$ cat config.mk
export PLATFORM = ihp-sg13g2
export DESIGN_NAME = fpu_result_fifo
export DESIGN_NICKNAME = d
export VERILOG_FILES = /design/src/rtl/float_struct.sv /design/src/rtl/fpu_classify.sv /design/src/rtl/fpu_result_fifo.sv
export SDC_FILE = /design/constraint.sdc
export NUM_CORES = 1
export LEC_CHECK = 0
export ABC_AREA = 1
export BUFFER_PORTS_ARGS = -buffer_cell sg13g2_buf_1
export CORE_MARGIN = 24
export CORE_UTILIZATION = 29
export CTS_BUF_LIST = sg13g2_buf_2 sg13g2_buf_4 sg13g2_buf_8
export DETAILED_ROUTE_END_ITERATION = 12
export GPL_ROUTABILITY_DRIVEN = 0
export GPL_TIMING_DRIVEN = 1
export PLACE_DENSITY_LB_ADDON = 0.2
export SLEW_MARGIN = 15
export SYNTH_ARGS = -nofsm -noshare
export SYNTH_HDL_FRONTEND = slang
export SYNTH_HIERARCHICAL = 1
export SYNTH_SLANG_ARGS = --single-unit
$ cat constraint.sdc
create_clock -name clk -period 1.5 [get_ports clk]
set_input_delay 0.075 -clock clk [delete_from_list [all_inputs] [get_ports clk]]
set_output_delay 0.075 -clock clk [all_outputs]
set_load 0.02 [all_outputs]
$ cat src/rtl/float_struct.sv
// Shared floating-point result types: the 32-bit single-precision layout and
// the bit positions of the 4-bit result class vector.
package float_struct;

    typedef struct packed {
        logic        sign;
        logic [7:0]  exp;
        logic [22:0] mant;
    } float_point_num;

    localparam int CLS_NAN    = 3;
    localparam int CLS_INF    = 2;
    localparam int CLS_ZERO   = 1;
    localparam int CLS_DENORM = 0;

endpackage

$ cat src/rtl/fpu_classify.sv
// Combinational classifier of a single-precision value into
// {is_nan, is_inf, is_zero, is_denorm}.
module fpu_classify
    import float_struct::*;
(
    input  float_point_num value,
    output logic [3:0]     cls
);

    logic exp_max;
    logic exp_min;
    logic mant_zero;

    always_comb begin
        exp_max   = &value.exp;
        exp_min   = ~|value.exp;
        mant_zero = ~|value.mant;
        cls                 = '0;
        cls[CLS_NAN]    = exp_max & ~mant_zero;
        cls[CLS_INF]    = exp_max &  mant_zero;
        cls[CLS_ZERO]   = exp_min &  mant_zero;
        cls[CLS_DENORM] = exp_min & ~mant_zero;
    end

endmodule

$ cat src/rtl/fpu_result_fifo.sv
// First-word-fall-through buffer behind the FPU pipeline; back-pressures the
// pipeline via pipe_en. Optional result classification: FPU_RESULT_CLASSIFY_EN.
module fpu_result_fifo
    import float_struct::*;
#(
    parameter int DEPTH = 4
) (
    input  logic                       clk,
    input  logic                       rst,
    input  logic                       in_valid,
    input  float_point_num             in_data,
    output logic                       pipe_en,
    output logic                       out_valid,
    input  logic                       out_ready,
    output float_point_num             out_data,
    output logic [3:0]                 out_class,
    output logic [$clog2(DEPTH+1)-1:0] level
);

    localparam int PW = $clog2(DEPTH);
    localparam int LW = $clog2(DEPTH+1);

    float_point_num mem [DEPTH];
    logic [PW-1:0]  rd_ptr;
    logic [PW-1:0]  wr_ptr;
    logic [LW-1:0]  count;
    logic           push;
    logic           pop;

    // Full blocks the pipeline even when a pop frees a slot this cycle.
    assign pipe_en   = !rst && (count < LW'(DEPTH));
    assign out_valid = !rst && (count != '0);
    assign push      = in_valid && pipe_en;
    assign pop       = out_valid && out_ready;
    assign level     = count;
    assign out_data  = out_valid ? mem[rd_ptr] : '0;

    // DEPTH is a power of two, so pointers wrap by natural overflow.
    always_ff @(posedge clk) begin
        if (rst) begin
            rd_ptr <= '0;
            wr_ptr <= '0;
            count  <= '0;
        end else begin
            if (push) wr_ptr <= wr_ptr + PW'(1);
            if (pop)  rd_ptr <= rd_ptr + PW'(1);
            if (push && !pop)      count <= count + LW'(1);
            else if (pop && !push) count <= count - LW'(1);
        end
    end

    always_ff @(posedge clk) begin
        if (push) mem[wr_ptr] <= in_data;
    end

`ifdef FPU_RESULT_CLASSIFY_EN
    logic [3:0] cls_mem [DEPTH];
    logic [3:0] in_cls;

    fpu_classify u_classify (
        .value (in_data),
        .cls   (in_cls)
    );

    always_ff @(posedge clk) begin
        if (push) cls_mem[wr_ptr] <= in_cls;
    end

    assign out_class = out_valid ? cls_mem[rd_ptr] : '0;
`else
    assign out_class = '0;
`endif

endmodule

==> results of run 1 <==
## placed cells by master, fill, tap and decap left out, types with 4 or more instances in the layout
cell	Yosys	layout
nand3_1	37	37
buf_1	21	127
buf_8	5	50
nor2b_1	6	6
nand2_1	137	137
tiehi	1	137
dfrbpq_1	137	137
o21ai_1	165	165
a21oi_1	70	68
buf_2	14	28
buf_4	17	7
inv_1	74	82
tielo	1	4
nand2b_1	65	65
dlygate4sd3_1	0	4
## power by group
part / internal (mW) / total [mW] / switching (mW)
Sequential: 5.80 / 6.00 / 0.201
Clock: 2.40 / 3.60 / 1.20
Combinational: 0.475 / 1.08 / 0.609
Total: 8.68 / 10.7 / 2.01
## stage by stage
stage                     util (%)  power, mW  area, um^2  hold slack [ps]  setup WS (ps)
final                        36.70      10.69       14930            5.174          139.9
after global routing         36.70      11.16       14930            7.610          3.143
after CTS                    36.56      10.76       14870           0.1333         0.5125
after detailed placement     33.44      7.105       13600            278.6          301.8
after global placement       33.44      7.089       13600            275.8          319.0
after floorplan                  -      6.779       12990            127.7          404.7
## worst max-delay path, cell delays in order, from the launching register on
cell	delay, ps
dfrbpq_1	170
inv_2	100
buf_1	190
buf_1	180
nand3_1	110
a21oi_1	90
buf_1	140
## logic make-up after synthesis
kind of cell / count (synthesis)
xor gates and xnor gates: 1
AOI/OAI and AO/OA: 235
other: 2
buffers and inverters: 132
and+or+nand+nor: 253
DFF: 137
## cell usage after synthesis, drive strengths merged
cell type  number  share of area (%)
inv            75                3.5
nor2b           6               0.45
dfrbpq        137                 56
nand2         138                8.4
tiehi           1              0.061
a21oi          70                5.3
tielo           1              0.061
nor3            2               0.15
nand2b         65                4.9
and2            1              0.076
buf            57                5.4
nor2            4               0.30
o21ai         165                 12
xnor2           1               0.12
nand3          37                2.8
## worst paths after layout
path	from	to	slack, ps	cells after the start
worst max-delay path	register	out_data[2]	140	6
worst min-delay path	rst	wr_ptr[1]$_SDFFE_PP0P_	5	2
worst max register to register	level[2]$_SDFFE_PP0P_	mem[1][30]$_DFFE_PP_	300	8
worst min register to register	mem[0][30]$_DFFE_PP_	mem[0][30]$_DFFE_PP_	280	2
## what timing repair did
| item | CTS | global route |
|---|---|---|
| endpoints found under the hold margin | 7 | 0 |
| resized for setup | 0 | 25 |
| hold buffers | 4 | 0 |
| endpoints found under the setup margin | 0 | 28 |
## per-layer routing
layer	vias to the layer above	global-route usage (%)	share of wire [%]
Metal1	3053	-	-
Metal5	-	0	0.029
Metal4	2	0	0.60
Metal2	2374	11.49	50
Metal3	31	9.388	49
## final cells by class
cell class | count | area (um^2)
clock buffers | 49 | 1156
multi-input cells | 489 | 4206
clock inverters | 9 | 48.99
tie cells | 141 | 1023
fillers | 2702 | 25750
inverters | 75 | 415.5
flip-flops and latches | 137 | 6711
repair buffers | 167 | 1366
## flip-flops by register name, summed over array words and instances, names as in the netlist, named ones only
name    cells
wr_ptr      2
mem       128
rd_ptr      2
level       3
==> out/metrics.cfg, run 1 <==
[outcome]
outcome = finished with violations
violations = max-fanout violations

[grt]
grt_overflow = 0
grt_pass1_vias = 5695
grt_max_degree = 17
grt_usage_pct = 5.177
antenna_found_initial = 0
grt_pass1_wl_um = 36860

[timing]
relSlewSlack_pct = 91.20
rsz0062_at_grt = false
setup_tns_ps = 0
fin_crit_sh_pct = 90.67
drv_fanout = 1
skew_ps = 7.515
max_slew.worst_pin.slew_ps = 220.6
post-route-min-period_ps = 1360
hold_viol = 0
maxSlewViolCount = 0
final-setup-viol-count = 0
max_freq_ghz = 0.7352

[cells_and_area]
area_delta_synth_final_pct = 24.61
n_antenna_cell = 0
final_cells = 1067
final_nets = 1096
drive_gt1_share_pct = 8.622

[detailed_routing]
drtIter0Drc = 174
wl_metal2_um = 11970
drc = 0
via_count = 5460
ant_nets = 0
wl_metal3_um = 11700
wirelength_um = 23830
wl_metal4_um = 143
wl_per_cell_um = 22.33
dr.pass1.iters = 4
viasPerCell = 5.117

[floorplan]
core_area_um2 = 40680
die_y_um = 251.2
start_util_pct = 29.45
rows = 53
tap_cells = 0
dieArea_um2 = 63120
io_pins = 77
die_w_um = 251.2

[synthesis]
synth-compound-area-share_pct = 17.80
ys_types = 21
synth_area_um2 = 11980
synth_xor_area_share_pct = 0.1212
synthesis.instances = 760
synth_comb_area_leader = compound AO/OA/AOI/OAI gates
synth-simple-area-share_pct = 17.10
synthesis.area_per_instance_um2 = 15.76
synth_seq_area_share_pct = 56.03
synthMuxAreaShare_pct = 0
ys_ff_latch = 137
ys_warn_count = 3

[clock_network]
cts_root_buffer = buf_8
cts_setup_buffers = 0
cts_buffers = 49
path_clk_slew_ps = 30
clock_path_buffers = 3
cts_tree = done
insertion_delay_ps = 300
htree_levels = 5
cts_sinks = 137

[job]
maxCapViolCount = 0

[worst_setup_path]
path_class = register to output port
worstPathRequired_ps = 1420
critPathMaxFanout = 7
startpoint_type = register
worstSetupEndpointType = output port
worst_ep_arrival_time_ps = 1290

[pwr]
vdd_drop_max_v = 0.02844
power.density_nw_per_um2 = 715.8
leakagePower_nw = 1665

[placement]
dpl.hpwl_um = 18310
portBuffers = 72
dp_cells = 1005

[min_path]
hp-class = input pin to register

Power figures use the tool's default switching activity.
==> run 2, diff against run 1 <==
--- a/config.mk
+++ b/config.mk
@@ -8,12 +8,13 @@
 export ABC_AREA = 1
 export BUFFER_PORTS_ARGS = -buffer_cell sg13g2_buf_1
 export CORE_MARGIN = 24
-export CORE_UTILIZATION = 29
+export CORE_UTILIZATION = 34
 export CTS_BUF_LIST = sg13g2_buf_2 sg13g2_buf_4 sg13g2_buf_8
 export DETAILED_ROUTE_END_ITERATION = 12
 export GPL_ROUTABILITY_DRIVEN = 0
 export GPL_TIMING_DRIVEN = 1
 export PLACE_DENSITY_LB_ADDON = 0.2
+export RECOVER_POWER = 25
 export SLEW_MARGIN = 15
 export SYNTH_ARGS = -nofsm -noshare
 export SYNTH_HDL_FRONTEND = slang
==> run 2 against run 1 <==
Compared with the run above: the flow still finishes with violations (max-fanout violations); largest cell class unchanged; non-clock buffer count shrank 3; clock power is essentially flat; sequential power is essentially flat; register-to-register slack lost 140 ps; critical endpoint is now out_data[24]; flip-flop and latch count is the same; combinational power is essentially flat; critical path type unchanged; critical path depth grew 1.
==> out/metrics.cfg, run 2 (same netlist as run 1, synthesis figures left out) <==
[placement]
portBuffers = 72  ; unchanged
dpl.hpwl_um = 17590  ; was 18,310 um
dp_cells = 1001  ; was 1,005

[detailed_routing]
viasPerCell = 5.127  ; was 5.117
dr.pass1.iters = 4  ; unchanged
drc = 0  ; unchanged
wirelength_um = 23090  ; was 23,830 um
wl_per_cell_um = 21.70  ; was 22.33 um
drtIter0Drc = 139  ; was 174
via_count = 5455  ; was 5,460
ant_nets = 0  ; unchanged

[job]
maxCapViolCount = 0  ; unchanged

[pwr]
vdd_drop_max_v = 0.009687  ; was 0.02844 V
leakagePower_nw = 1299  ; was 1665 nW
finalPower_mw = 10.68  ; was 10.69 mW
power.density_nw_per_um2 = 716.4  ; was 715.8 nW/um^2

[clock_network]
clock_path_buffers = 3  ; unchanged
htree_levels = 5  ; unchanged
cts_root_buffer = buf_8  ; unchanged
insertion_delay_ps = 300  ; about the same
cts_tree = done  ; unchanged
cts_buffers = 49  ; unchanged
path_clk_slew_ps = 30  ; about the same
cts_sinks = 137  ; unchanged

[min_path]
hold_path_depth = 3  ; was 2
min_from = in_data[2]  ; was rst
min_to = mem[3][2]$_DFFE_PP_  ; was wr_ptr[1]$_SDFFE_PP0P_
hp-class = input pin to register  ; unchanged

[grt]
grt_pass1_vias = 5779  ; was 5,695
grt_overflow = 0  ; unchanged
grt_max_degree = 17  ; unchanged
antenna_found_initial = 0  ; unchanged
grt_usage_pct = 5.704  ; was 5.177%
grt_pass1_wl_um = 36660  ; was 36,860 um

[floorplan]
tap_cells = 0  ; unchanged
die_w_um = 235.7  ; was 251.2 um
io_pins = 77  ; unchanged
rows = 49  ; was 53
core_area_um2 = 34760  ; was 40,680 um^2
die_y_um = 235.7  ; was 251.2 um
dieArea_um2 = 55550  ; was 63,120 um^2
start_util_pct = 34.46  ; was 29.45%

[cells_and_area]
drive_gt1_share_pct = 7.425  ; was 8.622%
n_antenna_cell = 0  ; unchanged
final_nets = 1093  ; was 1,096
layout_commonest_cell = o21ai_1  ; unchanged
largest_reg_flops = 128  ; unchanged
top_register = mem  ; unchanged
final_cells = 1064  ; was 1,067
layout_common_cells = o21ai_1, nand2_1, tiehi, buf_1, dfrbpq_1  ; was o21ai_1, nand2_1, dfrbpq_1, tiehi, buf_1
area_delta_synth_final_pct = 24.40  ; was 24.61%

[worst_setup_path]
worstReg2RegStart = level[2]$_SDFFE_PP0P_  ; unchanged
rr_worst_depth = 8  ; unchanged
worstSetupEndpointType = output port  ; unchanged
rrSetupSlack_ps = 160  ; was 300 ps
path_class = register to output port  ; unchanged
worstPathRequired_ps = 1420  ; about the same
r2r_end = mem[3][17]$_DFFE_PP_  ; was mem[1][30]$_DFFE_PP_
startpoint_type = register  ; unchanged
worst_ep_arrival_time_ps = 1280  ; was 1290 ps
critPathMaxFanout = 8  ; was 7

[outcome]
outcome = finished with violations  ; unchanged
violations = max-fanout violations  ; unchanged

[timing]
relSlewSlack_pct = 89.86  ; was 91.20%
skew_ps = 6.126  ; was 7.515 ps
max_slew.worst_pin.slew_ps = 254.3  ; was 220.6 ps
hold_viol = 0  ; unchanged
drv_fanout = 1  ; unchanged
final-setup-viol-count = 0  ; unchanged
fin_crit_sh_pct = 90.25  ; was 90.67%
maxSlewViolCount = 0  ; unchanged
setup_tns_ps = 0  ; unchanged
post-route-min-period_ps = 1354  ; was 1360 ps
max_freq_ghz = 0.7387  ; was 0.7352 GHz
rsz0062_at_grt = false  ; unchanged

## run 2: cell count changes in the layout (fill, tap and decap cells not counted), moves of 2 or more
cell      delta
a21oi_2      -2
buf_2       -12
buf_8        +3
a21oi_1      +2
buf_1       +10
dfrbpq_2     +2
buf_4        -5
dfrbpq_1     -2
## run 2: worst max path at each step
stage                     startpoint                   end  slack, ps  cells past startpoint
5_1_grt        level[1]$_SDFFE_PP0P_          out_data[25]         10                      7
2_1_floorplan  level[2]$_SDFFE_PP0P_  mem[1][10]$_DFFE_PP_        400                     10
3_5_place_dp                     rst   mem[2][7]$_DFFE_PP_        160                      7
4_1_cts                     register          out_data[25]         10                      7
3_3_place_gp                     rst   mem[2][7]$_DFFE_PP_        210                      7
6_report       level[1]$_SDFFE_PP0P_          out_data[24]        150                      7
## run 2: what timing repair did
item	in CTS	in global routing
endpoints found under the hold margin	4	1
gates cloned	0	0
setup buffers	0	0
endpoints found under the setup margin	21	29
gates resized for setup	5	11
hold buffers	4	1
## run 2: layer usage
layer,up-vias,GRT usage [%],routed length (um)
Metal5,-,0,2
Metal4,2,0,105
Metal3,33,10.21,10930
Metal2,2373,12.84,12060
Metal1,3047,-,-
## run 2: metrics by stage
| step | worst slack (ps) | hold WS (ps) | cell area, um^2 | util (%) |
|---|---|---|---|---|
| after floorplan | 404.7 | 127.7 | 12990 | - |
| after global placement | 208.4 | 274.8 | 13590 | 39.09 |
| after detailed placement | 162.7 | 279.3 | 13590 | 39.09 |
| after CTS | 12.11 | 0.1563 | 14870 | 42.77 |
| after global routing | 10.54 | 8.589 | 14900 | 42.87 |
| final | 146.2 | 14.36 | 14900 | 42.87 |
## run 2: worst max-delay path: stages, from the launching register on
cell	delay, ps
dfrbpq_1	220
nor2_1	50
nand2_1	50
nand2_1	110
buf_4	130
buf_2	130
a21oi_1	120
buf_1	160
## run 2: final cells by class
| class | instances | area [um^2] |
|---|---|---|
| inverter | 75 | 420.9 |
| sequential | 137 | 6715 |
| clock inverter | 9 | 48.99 |
| timing repair buffer | 164 | 1344 |
| tie | 141 | 1023 |
| clock buffer | 49 | 1156 |
| fill | 2216 | 19860 |
| multi-input combinational | 489 | 4193 |
## run 2: power by group
part           switching, mW  total (mW)  internal, mW
registers              0.195        5.99          5.80
clock network           1.20        3.61          2.40
logic                  0.602        1.07         0.472
==> run 3, diff against run 2 <==
==> constraint.sdc (replaced) <==
create_clock -name clk -period 1.5 [get_ports clk]
set_input_delay 0.075 -clock clk [delete_from_list [all_inputs] [get_ports clk]]
set_output_delay 0.075 -clock clk [all_outputs]
set_load 0.005 [all_outputs]
==> run 3 against run 2 <==
Compared with the run above: the run still ends with max-fanout violations unresolved; sequential power about the same; clock skew down 0.51 ps; non-clock buffer count up 9; clock-buffer cell count unchanged; critical path depth down 1; die area unchanged; first-iteration DRC count up 34%; hold slack about the same; register-to-register slack about the same; sequential share of layout area down 0.20 points; flip-flop and latch count unchanged; highest routed layer is now Metal4.
==> out/metrics.cfg, run 3 (same netlist as run 1, synthesis figures left out) <==
[cells_and_area]
layout_common_cells = o21ai_1, buf_1, nand2_1, tiehi, dfrbpq_1  ; was o21ai_1, nand2_1, tiehi, buf_1, dfrbpq_1
final_nets = 1102  ; was 1,093
multi_input_area_um2 = 4200  ; was 4193 um^2
ff_latch_area_um2 = 6713  ; was 6715 um^2
final_cells = 1073  ; was 1,064
area_delta_synth_final_pct = 24.92  ; was 24.40%
drive_gt1_share_pct = 7.549  ; was 7.425%
top_register = mem  ; unchanged
largest_reg_flops = 128  ; unchanged
nFillCells = 2214  ; was 2,216
layout_commonest_cell = o21ai_1  ; unchanged
n_antenna_cell = 0  ; unchanged

[clock_network]
cts_root_buffer = buf_8  ; unchanged
cts_tree = done  ; unchanged
htree_levels = 5  ; unchanged
path_clk_slew_ps = 30  ; about the same
clock_path_buffers = 3  ; unchanged
insertion_delay_ps = 300  ; about the same
cts_sinks = 137  ; unchanged
cts_buffers = 49  ; unchanged

[min_path]
min_from = in_data[1]  ; was in_data[2]
min_to = mem[1][1]$_DFFE_PP_  ; was mem[3][2]$_DFFE_PP_
hp-class = input pin to register  ; unchanged
hold_path_depth = 3  ; unchanged

[job]
maxCapViolCount = 0  ; unchanged

[grt]
grt_overflow = 0  ; unchanged
grt_pass1_vias = 5689  ; was 5,779
grt_usage_pct = 5.662  ; was 5.704%
antenna_found_initial = 0  ; unchanged
grt_max_degree = 17  ; unchanged
grt_pass1_wl_um = 36090  ; was 36,660 um

[worst_setup_path]
startpoint_type = register  ; unchanged
r2r_end = mem[0][8]$_DFFE_PP_  ; was mem[3][17]$_DFFE_PP_
critPathMaxFanout = 8  ; unchanged
worst_ep_arrival_time_ps = 1290  ; was 1280 ps
worstSetupEndpointType = output port  ; unchanged
worstReg2RegStart = level[2]$_SDFFE_PP0P_  ; unchanged
rrSetupSlack_ps = 150  ; was 160 ps
path_class = register to output port  ; unchanged
rr_worst_depth = 7  ; was 8
worstPathRequired_ps = 1420  ; about the same

[timing]
max_slew.worst_pin.slew_ps = 228.4  ; was 254.3 ps
hold_viol = 0  ; unchanged
final-setup-viol-count = 0  ; unchanged
max_freq_ghz = 0.7341  ; was 0.7387 GHz
fin_crit_sh_pct = 90.82  ; was 90.25%
post-route-min-period_ps = 1362  ; was 1354 ps
drv_fanout = 1  ; unchanged
relSlewSlack_pct = 90.89  ; was 89.86%
setup_tns_ps = 0  ; unchanged
maxSlewViolCount = 0  ; unchanged
skew_ps = 5.616  ; was 6.126 ps

[floorplan]
rows = 49  ; unchanged
start_util_pct = 34.46  ; unchanged
tap_cells = 0  ; unchanged
die_w_um = 235.7  ; unchanged
die_y_um = 235.7  ; unchanged
io_pins = 77  ; unchanged
core_area_um2 = 34760  ; unchanged
dieArea_um2 = 55550  ; unchanged

[detailed_routing]
wirelength_um = 23130  ; was 23,090 um
drtIter0Drc = 186  ; was 139
drc = 0  ; unchanged
dr.pass1.iters = 4  ; unchanged
ant_nets = 0  ; unchanged
wl_per_cell_um = 21.55  ; was 21.70 um
via_count = 5490  ; was 5,455
viasPerCell = 5.116  ; was 5.127

[pwr]
power.density_nw_per_um2 = 710.9  ; was 716.4 nW/um^2
vdd_drop_max_v = 0.01246  ; was 0.009687 V
leakagePower_nw = 1297  ; was 1299 nW

[outcome]
outcome = finished with violations  ; unchanged
violations = max-fanout violations  ; unchanged

[placement]
dp_cells = 1006  ; was 1,001
dpl.hpwl_um = 17520  ; was 17,590 um
portBuffers = 72  ; unchanged

## run 3: how the worst max path moves through the flow
stage | start | to | cells past startpoint
2_1_floorplan | level[2]$_SDFFE_PP0P_ | mem[1][10]$_DFFE_PP_ | 10
4_1_cts | level[0]$_SDFFE_PP0P_ | out_data[10] | 7
6_report | register | out_data[19] | 6
3_5_place_dp | level[2]$_SDFFE_PP0P_ | mem[0][8]$_DFFE_PP_ | 6
5_1_grt | level[2]$_SDFFE_PP0P_ | mem[0][5]$_DFFE_PP_ | 7
3_3_place_gp | level[2]$_SDFFE_PP0P_ | mem[0][11]$_DFFE_PP_ | 6
## run 3: critical path, cell delays in order, from the launching register on
cell      delay (ps)
dfrbpq_1         160
inv_1            110
buf_2            180
buf_1            200
nand3_1          120
a21oi_1          110
buf_1            100
## run 3: timing repair
| item | 4_1_cts | 5_1_grt |
|---|---|---|
| setup buffers | 0 | 4 |
| gates resized for setup | 0 | 13 |
| endpoints found under the hold margin | 14 | 0 |
| endpoints found under the setup margin | 0 | 60 |
| hold buffers | 5 | 0 |
## run 3: layer usage
metal | GRT usage [%] | part of all wire [%] | wire length (um)
Metal4 | 0 | 0.93 | 215
Metal2 | 12.92 | 52 | 12000
Metal3 | 9.998 | 47 | 10910
Metal5 | 0 | 0 | 0
## run 3: cell type report
cell class / instances / area share (%)
Tie cell: 141 / 6.839
Multi-Input combinational cell: 489 / 28.07
Timing Repair Buffer: 173 / 9.409
Clock buffer: 49 / 7.724
Clock inverter: 9 / 0.3274
Sequential cell: 137 / 44.86
Inverter: 75 / 2.765
## run 3: where the power goes
part	switching, mW	internal [mW]
logic	0.548	0.469
registers	0.199	5.80
clock network	1.22	2.40
## run 3: per-stage QoR
step	hold WS [ps]	worst slack [ps]	cell area, um^2	util (%)	total power [mW]
6_report	14.73	137.7	14960	43.05	10.64
5_1_grt	10.85	-2.017	14960	43.05	11.07
4_1_cts	0.8144	14.73	14930	42.96	10.68
3_5_place_dp	278.6	38.81	13650	39.26	7.040
2_1_floorplan	127.7	527.4	12990	-	6.722
3_3_place_gp	275.1	90.61	13650	39.26	7.022
